--- config.mk ---
export PLATFORM = asap7
export DESIGN_NAME = decode_stage
export DESIGN_NICKNAME = d
export VERILOG_FILES = /design/src/rtl/decode_stage.sv
export SDC_FILE = /design/constraint.sdc
export NUM_CORES = 1
export LEC_CHECK = 0
export ABC_AREA = 0
export BUFFER_PORTS_ARGS = -buffer_cell BUFx2_ASAP7_75t_R
export CAP_MARGIN = 0
export CORE_MARGIN = 1.2
export CORE_UTILIZATION = 50
export CORNER = TC
export DETAILED_ROUTE_END_ITERATION = 6
export GPL_TIMING_DRIVEN = 0
export PLACE_DENSITY = 0.82
export SYNTH_ARGS = -nofsm -noshare
export SYNTH_HDL_FRONTEND = slang
export SYNTH_SLANG_ARGS = --single-unit
--- constraint.sdc ---
# times in ps, capacitances in fF
create_clock -name clk -period 370 [get_ports clk]
set_input_delay 55.5 -clock clk [delete_from_list [all_inputs] [get_ports clk]]
set_output_delay 55.5 -clock clk [all_outputs]
set_load 3 [all_outputs]
--- src/rtl/decode_stage.sv ---
// Single-issue decode stage: splits a packed instruction into a registered control/address bundle,
// with valid/ready handshake, a one-slot load-use interlock, a halt state and a saturating retire counter.
module decode_stage #(
  parameter  int NUM_REGS    = 12,
  parameter  int INSTR_WIDTH = 9,
  parameter  int RT_BASE     = 4,
  parameter  int RD_BASE     = 8,
  parameter  int ACC_REG     = 11,
  localparam int AW          = $clog2(NUM_REGS)
) (
  input  logic                   clk,
  input  logic                   rst_n,
  input  logic                   in_valid,
  output logic                   in_ready,
  input  logic [INSTR_WIDTH-1:0] instruction,
  input  logic                   flush,
  output logic                   out_valid,
  input  logic                   out_ready,
  output logic [2:0]             alu_op,
  output logic [AW-1:0]          rs_addr,
  output logic [AW-1:0]          rt_addr,
  output logic [AW-1:0]          rd_addr,
  output logic [2:0]             imm,
  output logic                   sel_imm,
  output logic                   reg_write,
  output logic                   branch,
  output logic                   mem_read,
  output logic                   mem_write,
  output logic                   mem2reg,
  output logic                   halt,
  output logic                   illegal,
  output logic [15:0]            retired_count
);

  localparam int SW = AW + 2;
  localparam logic [SW-1:0] NR  = SW'(NUM_REGS);
  localparam logic [SW-1:0] RTB = SW'(RT_BASE);
  localparam logic [SW-1:0] RDB = SW'(RD_BASE);
  localparam logic [SW-1:0] ACC = SW'(ACC_REG);

  typedef enum logic {RUN, HALTED} state_e;
  state_e state_q, state_d;

  logic [2:0] op, t1, t2;
  logic [1:0] fa, fb, fc;
  assign op = instruction[INSTR_WIDTH-1 -: 3];
  assign fa = instruction[5:4];
  assign fb = instruction[3:2];
  assign fc = instruction[1:0];
  assign t1 = instruction[5:3];
  assign t2 = instruction[2:0];

  logic [2:0]    d_alu, d_imm;
  logic [SW-1:0] d_rs, d_rt, d_rd;
  logic          d_sel, d_rw, d_br, d_mr, d_mw, d_m2r, d_halt, d_ill, d_lw;
  logic          use_rs, use_rt, use_rd, bad_op, bad_addr;

  always_comb begin
    d_alu = '0; d_imm = '0; d_rs = '0; d_rt = '0; d_rd = '0;
    d_sel = 1'b0; d_rw = 1'b0; d_br = 1'b0; d_mr = 1'b0; d_mw = 1'b0;
    d_m2r = 1'b0; d_halt = 1'b0; d_ill = 1'b0; d_lw = 1'b0;
    use_rs = 1'b0; use_rt = 1'b0; use_rd = 1'b0; bad_op = 1'b0;
    unique case (op)
      3'b000: begin
        d_rs = SW'(fa); use_rs = 1'b1;
        if (fc == 2'b11) begin
          d_alu = 3'd6; d_br = 1'b1;
        end else begin
          d_alu = {1'b0, fc};
          d_rt = SW'(fb) + RTB; use_rt = 1'b1;
          d_rd = ACC; use_rd = 1'b1; d_rw = 1'b1;
        end
      end
      3'b001: begin
        unique case (fc)
          2'b00: begin
            d_alu = 3'd6; d_rs = SW'(fb) + RTB; use_rs = 1'b1;
            d_rd = SW'(fa); use_rd = 1'b1;
            d_mr = 1'b1; d_m2r = 1'b1; d_rw = 1'b1; d_lw = 1'b1;
          end
          2'b01: begin
            d_alu = 3'd6; d_rs = SW'(fa); use_rs = 1'b1;
            d_rt = SW'(fb) + RTB; use_rt = 1'b1; d_mw = 1'b1;
          end
          default: bad_op = 1'b1;
        endcase
      end
      3'b010: begin
        d_alu = 3'd3; d_rs = SW'(fa); use_rs = 1'b1;
        d_rt = SW'(fb) + RTB; use_rt = 1'b1;
        d_rd = SW'(fc) + RDB; use_rd = 1'b1; d_rw = 1'b1;
      end
      3'b011: begin
        d_alu = 3'd3; d_rs = SW'(fa); use_rs = 1'b1;
        d_rd = SW'(fb) + RDB; use_rd = 1'b1;
        d_imm = {1'b0, fc}; d_sel = 1'b1; d_rw = 1'b1;
      end
      3'b100: begin
        d_alu = 3'd6; d_rs = SW'(t2) + RTB; use_rs = 1'b1;
        d_rd = SW'(t1); use_rd = 1'b1; d_rw = 1'b1;
      end
      3'b101: begin
        d_alu = 3'd6; d_rs = SW'(t1); use_rs = 1'b1;
        d_rd = SW'(t2) + RTB; use_rd = 1'b1; d_rw = 1'b1;
      end
      3'b110: bad_op = 1'b1;
      default: d_halt = 1'b1;
    endcase
    bad_addr = (use_rs && d_rs >= NR) || (use_rt && d_rt >= NR) || (use_rd && d_rd >= NR);
    // Illegal encodings collapse to an all-zero bundle that reads no registers
    if (bad_op || bad_addr) begin
      d_alu = '0; d_imm = '0; d_rs = '0; d_rt = '0; d_rd = '0;
      d_sel = 1'b0; d_rw = 1'b0; d_br = 1'b0; d_mr = 1'b0; d_mw = 1'b0;
      d_m2r = 1'b0; d_halt = 1'b0; d_lw = 1'b0; d_ill = 1'b1;
      use_rs = 1'b0; use_rt = 1'b0; use_rd = 1'b0;
    end
  end

  logic          out_valid_q, out_valid_d, lw_v_q, lw_v_d, lu_stall, accept, xfer;
  logic [AW-1:0] lw_rd_q;
  logic [15:0]   cnt_q, cnt_d;

  assign lu_stall = lw_v_q && in_valid &&
                    ((use_rs && d_rs[AW-1:0] == lw_rd_q) || (use_rt && d_rt[AW-1:0] == lw_rd_q));

  always_ff @(posedge clk or negedge rst_n) begin
    if (!rst_n) state_q <= RUN;
    else        state_q <= state_d;
  end

  always_comb begin
    state_d = state_q;
    if (flush)                                      state_d = RUN;
    else if (state_q == RUN && accept && d_halt)    state_d = HALTED;
  end

  always_comb begin
    in_ready = (state_q == RUN) && !lu_stall && (!out_valid_q || out_ready);
    accept   = in_valid && in_ready && !flush;
  end

  assign xfer        = out_valid_q && out_ready && !illegal && !flush;
  assign cnt_d       = (xfer && cnt_q != 16'hFFFF) ? cnt_q + 16'd1 : cnt_q;
  assign lw_v_d      = accept && d_lw;
  assign out_valid_d = flush ? 1'b0 : accept ? 1'b1 : out_ready ? 1'b0 : out_valid_q;

  always_ff @(posedge clk or negedge rst_n) begin
    if (!rst_n) begin
      out_valid_q <= 1'b0; lw_v_q <= 1'b0; lw_rd_q <= '0; cnt_q <= '0;
      alu_op <= '0; rs_addr <= '0; rt_addr <= '0; rd_addr <= '0; imm <= '0;
      sel_imm <= 1'b0; reg_write <= 1'b0; branch <= 1'b0; mem_read <= 1'b0;
      mem_write <= 1'b0; mem2reg <= 1'b0; halt <= 1'b0; illegal <= 1'b0;
    end else begin
      out_valid_q <= out_valid_d;
      lw_v_q      <= lw_v_d;
      cnt_q       <= cnt_d;
      if (lw_v_d) lw_rd_q <= d_rd[AW-1:0];
      if (accept) begin
        alu_op <= d_alu; rs_addr <= d_rs[AW-1:0]; rt_addr <= d_rt[AW-1:0];
        rd_addr <= d_rd[AW-1:0]; imm <= d_imm; sel_imm <= d_sel; reg_write <= d_rw;
        branch <= d_br; mem_read <= d_mr; mem_write <= d_mw; mem2reg <= d_m2r;
        halt <= d_halt; illegal <= d_ill;
      end
    end
  end

  assign out_valid     = out_valid_q;
  assign retired_count = cnt_q;

endmodule

==> impl_metrics.xml, run 1 <==
<?xml version="1.0" encoding="UTF-8"?>
<metrics>
  <group name="critical_path">
    <metric name="most_used_cell_cp" unit="">OR5x1_ASAP7_75t_R</metric>
    <metric name="startpoint_type" unit="">flop</metric>
    <metric name="critical_path.n_buffers_inverters" unit="">2</metric>
    <metric name="path_cells" unit="">BUFx3 &gt; AO33x2 &gt; OR5x1 &gt; OR5x1 &gt; AO21x1 &gt; AND2x2 &gt; BUFx6f</metric>
    <metric name="timing.critical_path.to_type" unit="">primary output</metric>
    <metric name="critical_path_class" unit="">flop to primary output</metric>
    <metric name="critical_path_required" unit="ps">315</metric>
    <metric name="slowest_delay" unit="ps">76</metric>
    <metric name="path_delay_family" unit="">simple AND/OR/NAND/NOR gates</metric>
    <metric name="cp.arrival" unit="ps">363</metric>
    <metric name="worstPathMaxFanout" unit="">3</metric>
    <metric name="slowest_stage" unit="">DFFASRHQNx1_ASAP7_75t_R</metric>
  </group>
  <group name="run_status">
    <metric name="failed_checks" unit="">negative setup slack</metric>
    <metric name="outcome" unit="">finished with violations</metric>
  </group>
  <group name="timing">
    <metric name="skew" unit="ps">7.22</metric>
    <metric name="finalCritPeriodShare" unit="">1.13</metric>
    <metric name="post-route-min-period" unit="ps">418</metric>
    <metric name="slew_headroom" unit="">0.360</metric>
    <metric name="clock.fmax" unit="GHz">2.39</metric>
    <metric name="finalWorstSetupSlack" unit="ps">-48.4</metric>
    <metric name="hold_viol" unit="">0</metric>
    <metric name="unrepaired_setup_endpoints_after_global_routing" unit="">true</metric>
    <metric name="final_max_slew_viol_count" unit="">0</metric>
    <metric name="timing_worst_slew_pin_value" unit="ps">205</metric>
    <metric name="setup_tns" unit="ps">-48.4</metric>
    <metric name="timing.final.setup_violations" unit="">1</metric>
  </group>
  <group name="detailed_routing">
    <metric name="drt-pass1-iter-count" unit="">4</metric>
    <metric name="detail_route.wirelength.m2" unit="um">325</metric>
    <metric name="routed_wl" unit="um">922</metric>
    <metric name="ant_nets" unit="">0</metric>
    <metric name="post-route-drc-count" unit="">0</metric>
    <metric name="wire_per_inst" unit="um">1.78</metric>
    <metric name="route.vias.total" unit="">3496</metric>
    <metric name="wl_m4" unit="um">113</metric>
    <metric name="m3_length" unit="um">452</metric>
    <metric name="avgViaCountPerCell" unit="">6.75</metric>
    <metric name="detailedRoute.firstIterationViolations" unit="">119</metric>
  </group>
  <group name="grt">
    <metric name="first_global_vias" unit="">3247</metric>
    <metric name="pin_count_of_the_biggest_net_entering_global_routing" unit="">47</metric>
    <metric name="groute.usage.overall" unit="">0.0825</metric>
    <metric name="first_pass_grt_wire_length" unit="um">1520</metric>
    <metric name="globalRoute.totalOverflow" unit="">0</metric>
  </group>
  <group name="yosys">
    <metric name="synth.ff_latch_count" unit="">46</metric>
    <metric name="yosys-top-cells-area" unit="">DFFASRHQNx1_ASAP7_75t_R, AOI21x1_ASAP7_75t_R, OA211x2_ASAP7_75t_R</metric>
    <metric name="yosys-top-cells-count" unit="">INVx1_ASAP7_75t_R, DFFASRHQNx1_ASAP7_75t_R, AOI21x1_ASAP7_75t_R, OA211x2_ASAP7_75t_R, NAND2x1_ASAP7_75t_R</metric>
    <metric name="asyncSetResetFlopFracSynth" unit="">1.00</metric>
    <metric name="post_synth_instance_area" unit="um2">45.2</metric>
    <metric name="synthesis.yosys.warnings" unit="">1</metric>
    <metric name="synth_top_area_cell" unit="">DFFASRHQNx1_ASAP7_75t_R</metric>
    <metric name="post_synth.cell_area_avg" unit="um2">0.133</metric>
    <metric name="synth-seq-area-share" unit="">0.385</metric>
    <metric name="synth.distinct_cells" unit="">39</metric>
    <metric name="synth.top_cell.area_share" unit="">0.385</metric>
    <metric name="post-synth-top-count-cell" unit="">INVx1_ASAP7_75t_R</metric>
    <metric name="netlist_instances" unit="">339</metric>
    <metric name="synth_top_flop_cell" unit="">DFFASRHQNx1_ASAP7_75t_R</metric>
  </group>
  <group name="clock_tree">
    <metric name="cts_root_buf" unit="">BUFx2_ASAP7_75t_R</metric>
    <metric name="path_clk_slew" unit="ps">46</metric>
    <metric name="cts_buffer_depth" unit="">2</metric>
    <metric name="cts-buffers-inserted" unit="">5</metric>
    <metric name="tritoncts_num_sinks" unit="">46</metric>
    <metric name="clock_tree_from_tritoncts" unit="">built</metric>
    <metric name="ctsHtreeMaxLevel" unit="">2</metric>
    <metric name="insertion_delay" unit="ps">59</metric>
  </group>
  <group name="power">
    <metric name="power_per_cell_area" unit="nW/um2">8410</metric>
    <metric name="p_leak" unit="nW">38.7</metric>
    <metric name="vdd.ir_drop.worst" unit="uV">2670</metric>
  </group>
  <group name="die">
    <metric name="io_pins" unit="">58</metric>
    <metric name="floorplan.core_area" unit="um2">86.8</metric>
    <metric name="die-width" unit="um">11.9</metric>
    <metric name="die_height" unit="um">11.9</metric>
    <metric name="die-area" unit="um2">142</metric>
    <metric name="std_cell_rows" unit="">34</metric>
    <metric name="floorplan.initialDensity" unit="">0.522</metric>
  </group>
  <group name="place">
    <metric name="gp_congestion" unit="">0.541</metric>
    <metric name="place.detailed.hpwl" unit="um">714</metric>
    <metric name="detailed_place.area" unit="um2">52.9</metric>
    <metric name="port_buffer_count" unit="">50</metric>
  </group>
  <group name="job">
    <metric name="max_cap_violations" unit="">0</metric>
  </group>
  <group name="min_path">
    <metric name="worst_hold_class" unit="">input port to flop</metric>
  </group>
  <group name="layout">
    <metric name="finalNetCount" unit="">463</metric>
    <metric name="synthToLayoutAreaGrowth" unit="%">20.1</metric>
    <metric name="drive_above_1_share" unit="">0.362</metric>
    <metric name="post-route-cell-area" unit="um2">54.3</metric>
    <metric name="n_antenna_cell" unit="">0</metric>
  </group>
</metrics>
==> worst register-to-register path, stage by stage (launching register included) <==
cell and delay, ps:
DFFASRHQNx1_ASAP7_75t_R 78, OR3x1_ASAP7_75t_R 39, OR4x1_ASAP7_75t_R 51, OR5x1_ASAP7_75t_R 57
OR3x1_ASAP7_75t_R 40, OR2x2_ASAP7_75t_R 31, OR3x1_ASAP7_75t_R 32, AOI22x1_ASAP7_75t_R 15
==> final timing paths <==
path | slack (ps) | end | start | cells after the start
min in group asynchronous | 32 | retired_count[14] | rst_n | 1
min reg2reg | 56 | state_q | state_q | 1
max reg2reg | 10 | retired_count[14] | retired_count[3] | 7
max | -48 | in_ready | lw_rd_q[2] | 7
max in group asynchronous | 297 | rd_addr[3] | rst_n | 1
min | 6 | state_q | flush | 2
==> kinds of logic (layout without fill, tap and decap cells) <==
kind of cell	count (synthesis)	in the layout	synth area share
buf+inv	84	149	0.107
compound gates	93	93	0.243
other cells	2	48	0.00193
flops	46	46	0.385
xor+xnor	14	14	0.0496
simple gates	100	100	0.213
==> repair_timing <==
action / in CTS / in global routing
setup endpoints to repair: 1 / 2
resized for setup: 2 / 0
pin swaps: 6 / 4
cloned: 0 / 0
setup buffers: 5 / 2
hold buffers: 0 / 0
==> state kept, by name, indices dropped and copies added (netlist names), 2 cells and up <==
register,cells
alu_op,3
imm,2
lw_rd_q,4
rd_addr,4
retired_count,16
rs_addr,4
rt_addr,3
==> metal layers <==
layer	GRT usage	up-vias	share of wire
M1	-	1316	-
M2	0.193	1896	0.35
M3	0.167	246	0.49
M4	0.0213	38	0.12
M5	0.0202	0	0.033
M6	0	0	0
M7	0	-	0
==> power breakdown <==
| group | switching (mW) | total, mW | internal (mW) | leakage (nW) |
|---|---|---|---|---|
| registers | 0.0224 | 0.180 | 0.158 | 8.01 |
| clock network | 0.0511 | 0.0794 | 0.0283 | 0.878 |
| logic | 0.106 | 0.198 | 0.0918 | 29.8 |
| total | 0.179 | 0.457 | 0.278 | 38.7 |
==> cell type report <==
type	count	area (um2)
buffer	22	1.98
clock buffer	6	0.569
clock inverter	2	0.190
fill	479	32.4
inverter	62	2.87
multi-input combinational	207	22.9
sequential	46	17.4
tap	68	1.98
tie	48	2.10
timing repair buffer	57	4.33
==> layout by cell type (no fill, tap or decap), drive strengths merged <==
cell type	count
AND2	18
AND3	8
AND4	5
AND5	3
AO21	18
AO211	1
AO22	1
AO221	5
AO32	1
AO33	1
AOI21	26
AOI211	2
AOI22	3
BUF	85
DFFASRHQN	46
INV	64
NAND2	21
NOR2	12
NOR3	2
OA21	6
OA211	22
OA31	2
OA33	1
OAI21	4
OR2	4
OR3	15
OR4	8
OR5	4
TIEHI	46
TIELO	2
XNOR2	12
XOR2	2
==> through the flow <==
stage	setup WS [ps]	util	std cells	total power, mW	hold WS, ps
global placement	-50.3	0.610	503	0.375	57.2
detailed placement	-51.8	0.610	503	0.378	57.8
finish	-48.4	0.626	518	0.457	5.67
floorplan	5.02	-	385	0.328	34.3
global route	-60.3	0.626	518	0.475	2.02
CTS	-54.2	0.624	516	0.455	4.15
(Power assumes the default switching activity.)
==> run 2: changes to the inputs <==
==> constraint.sdc (replaced) <==
# times in ps, capacitances in fF
create_clock -name clk -period 370 [get_ports clk]
set_input_delay 37 -clock clk [delete_from_list [all_inputs] [get_ports clk]]
set_output_delay 37 -clock clk [all_outputs]
set_load 3 [all_outputs]
==> impl_metrics.xml, run 2 (synthesis gave the netlist of run 1 again) <==
<?xml version="1.0" encoding="UTF-8"?>
<metrics>
  <group name="run_status">
    <metric name="outcome" unit="">finished with violations</metric>
    <metric name="failed_checks" unit="">negative setup slack</metric>
  </group>
  <group name="layout">
    <metric name="layout_commonest_cell" unit="">BUFx2_ASAP7_75t_R</metric>
    <metric name="finalNetCount" unit="">466</metric>
    <metric name="drive_above_1_share" unit="">0.366</metric>
    <metric name="multi_input_area" unit="um2">22.9</metric>
    <metric name="final_core_utilization" unit="">0.629</metric>
    <metric name="fill_cells" unit="">484</metric>
    <metric name="post-route-cell-area" unit="um2">54.5</metric>
    <metric name="largest_register_ffs" unit="">16</metric>
    <metric name="synthToLayoutAreaGrowth" unit="%">20.6</metric>
    <metric name="layout.area.seq" unit="um2">17.4</metric>
    <metric name="n_antenna_cell" unit="">0</metric>
    <metric name="layout_common_cells" unit="">BUFx2_ASAP7_75t_R, INVx1_ASAP7_75t_R, DFFASRHQNx1_ASAP7_75t_R, TIEHIx1_ASAP7_75t_R, AOI21x1_ASAP7_75t_R</metric>
  </group>
  <group name="place">
    <metric name="gp_congestion" unit="">0.541</metric>
    <metric name="detailed_place.area" unit="um2">52.9</metric>
    <metric name="port_buffer_count" unit="">50</metric>
    <metric name="dp_worst_setup_slack" unit="ps">-14.8</metric>
    <metric name="place.detailed.hpwl" unit="um">714</metric>
  </group>
  <group name="timing">
    <metric name="timing_worst_slew_pin_value" unit="ps">203</metric>
    <metric name="finalCritPeriodShare" unit="">1.08</metric>
    <metric name="timing.final.setup_violations" unit="">1</metric>
    <metric name="hold_viol" unit="">0</metric>
    <metric name="setup_tns" unit="ps">-29.0</metric>
    <metric name="post-route-min-period" unit="ps">399</metric>
    <metric name="skew" unit="ps">7.54</metric>
    <metric name="slew_headroom" unit="">0.366</metric>
    <metric name="finalWorstSetupSlack" unit="ps">-29.0</metric>
    <metric name="unrepaired_setup_endpoints_after_global_routing" unit="">true</metric>
    <metric name="final_max_slew_viol_count" unit="">0</metric>
    <metric name="clock.fmax" unit="GHz">2.51</metric>
  </group>
  <group name="job">
    <metric name="max_cap_violations" unit="">0</metric>
  </group>
  <group name="die">
    <metric name="std_cell_rows" unit="">34</metric>
    <metric name="die-width" unit="um">11.9</metric>
    <metric name="die-area" unit="um2">142</metric>
    <metric name="die_height" unit="um">11.9</metric>
    <metric name="io_pins" unit="">58</metric>
    <metric name="floorplan.core_area" unit="um2">86.8</metric>
    <metric name="floorplan.initialDensity" unit="">0.522</metric>
  </group>
  <group name="clock_tree">
    <metric name="clock_tree_from_tritoncts" unit="">built</metric>
    <metric name="cts-buffers-inserted" unit="">5</metric>
    <metric name="ctsHtreeMaxLevel" unit="">2</metric>
    <metric name="insertion_delay" unit="ps">59</metric>
    <metric name="tritoncts_num_sinks" unit="">46</metric>
    <metric name="path_clk_slew" unit="ps">46</metric>
    <metric name="cts_root_buf" unit="">BUFx2_ASAP7_75t_R</metric>
    <metric name="cts_buffer_depth" unit="">2</metric>
  </group>
  <group name="power">
    <metric name="design_power_total" unit="mW">0.458</metric>
    <metric name="p_leak" unit="nW">38.9</metric>
    <metric name="power_per_cell_area" unit="nW/um2">8390</metric>
    <metric name="vdd.ir_drop.worst" unit="uV">2670</metric>
  </group>
  <group name="critical_path">
    <metric name="critical_path_required" unit="ps">333</metric>
    <metric name="timing.critical_path.to_type" unit="">primary output</metric>
    <metric name="crit-reg2reg-launch" unit="">retired_count[3]</metric>
    <metric name="timing.rr.end" unit="">retired_count[14]</metric>
    <metric name="path_cells" unit="">BUFx3 &gt; AO33x2 &gt; OR5x1 &gt; OR5x1 &gt; AO21x1 &gt; AND2x2 &gt; BUFx6f</metric>
    <metric name="slowest_delay" unit="ps">76</metric>
    <metric name="timing.reg2reg.setup_slack" unit="ps">11</metric>
    <metric name="worstRegToRegCells" unit="">7</metric>
    <metric name="startpoint_type" unit="">flop</metric>
    <metric name="critical_path_class" unit="">flop to primary output</metric>
    <metric name="most_used_cell_cp" unit="">OR5x1_ASAP7_75t_R</metric>
    <metric name="cp.arrival" unit="ps">362</metric>
    <metric name="slowest_stage" unit="">DFFASRHQNx1_ASAP7_75t_R</metric>
    <metric name="worstPathMaxFanout" unit="">3</metric>
  </group>
  <group name="detailed_routing">
    <metric name="ant_nets" unit="">0</metric>
    <metric name="wire_per_inst" unit="um">1.79</metric>
    <metric name="post-route-drc-count" unit="">0</metric>
    <metric name="avgViaCountPerCell" unit="">6.71</metric>
    <metric name="route.vias.total" unit="">3497</metric>
    <metric name="drt-pass1-iter-count" unit="">4</metric>
    <metric name="detailedRoute.firstIterationViolations" unit="">156</metric>
    <metric name="routed_wl" unit="um">931</metric>
  </group>
  <group name="grt">
    <metric name="pin_count_of_the_biggest_net_entering_global_routing" unit="">47</metric>
    <metric name="globalRoute.totalOverflow" unit="">0</metric>
    <metric name="groute.usage.overall" unit="">0.0831</metric>
    <metric name="first_global_vias" unit="">3260</metric>
    <metric name="first_pass_grt_wire_length" unit="um">1530</metric>
  </group>
  <group name="min_path">
    <metric name="min_to" unit="">state_q</metric>
    <metric name="hp-start" unit="">flush</metric>
    <metric name="worst_hold_path.num_cells" unit="">3</metric>
    <metric name="worst_hold_class" unit="">input port to flop</metric>
  </group>
</metrics>
[run 2: changes by cell type in the layout (fill, tap and decap cells not counted), sizes merged]
cell,previous run,this run
BUF,85,88
[run 2: power breakdown]
group	switching (mW)	total [mW]	internal (mW)
Combinational	0.106	0.198	0.0922
Sequential	0.0224	0.180	0.158
Clock	0.0512	0.0795	0.0283
[run 2: worst max-delay path by stage]
stage                          start                end  slack (ps)
floorplan           retired_count[2]  retired_count[14]          25
global placement      instruction[7]           in_ready         -13
detailed placement    instruction[7]           in_ready         -15
CTS                       lw_rd_q[2]           in_ready         -36
global route              lw_rd_q[2]           in_ready         -42
finish                    lw_rd_q[2]           in_ready         -29
[run 2: timing repair]
item                       CTS  global route
setup buffers                5             2
pin swaps                    6             4
resized for setup            2             0
hold endpoints to repair     4             0
hold buffers                 3             0
setup endpoints to repair    1             2
[run 2: through the flow]
step | hold WS, ps | cells
after floorplan | 15.8 | 385
after global placement | 54.6 | 503
after detailed placement | 55.6 | 503
after CTS | 1.38 | 519
after global routing | 0.221 | 521
final | 3.85 | 521
[run 2: layout make-up]
| class | count | share of cell area |
|---|---|---|
| Multi-Input combinational cell | 207 | 0.419 |
| Sequential cell | 46 | 0.320 |
| Timing Repair Buffer | 60 | 0.0834 |
| Inverter | 62 | 0.0527 |
| Tie cell | 48 | 0.0385 |
| Buffer | 22 | 0.0364 |
| Tap cell | 68 | 0.0364 |
| Clock buffer | 6 | 0.0104 |
| Clock inverter | 2 | 0.00348 |
[run 2: layer usage]
metal  vias to the layer above  wire, um  track usage
M1                        1322         -            -
M2                        1879       325        0.195
M3                         262       457        0.168
M4                          34       118       0.0213
M5                           0        29       0.0202
M6                           0         0            0
M7                           -         0            0
[run 2: critical path: cells and delay by family (launching register included)]
kind                   cells  cell delay [ps]
AO/OA/AOI/OAI              2               68
flip-flops                 1               76
buffers and inverters      2               44
AND/OR/NAND/NOR            3              114
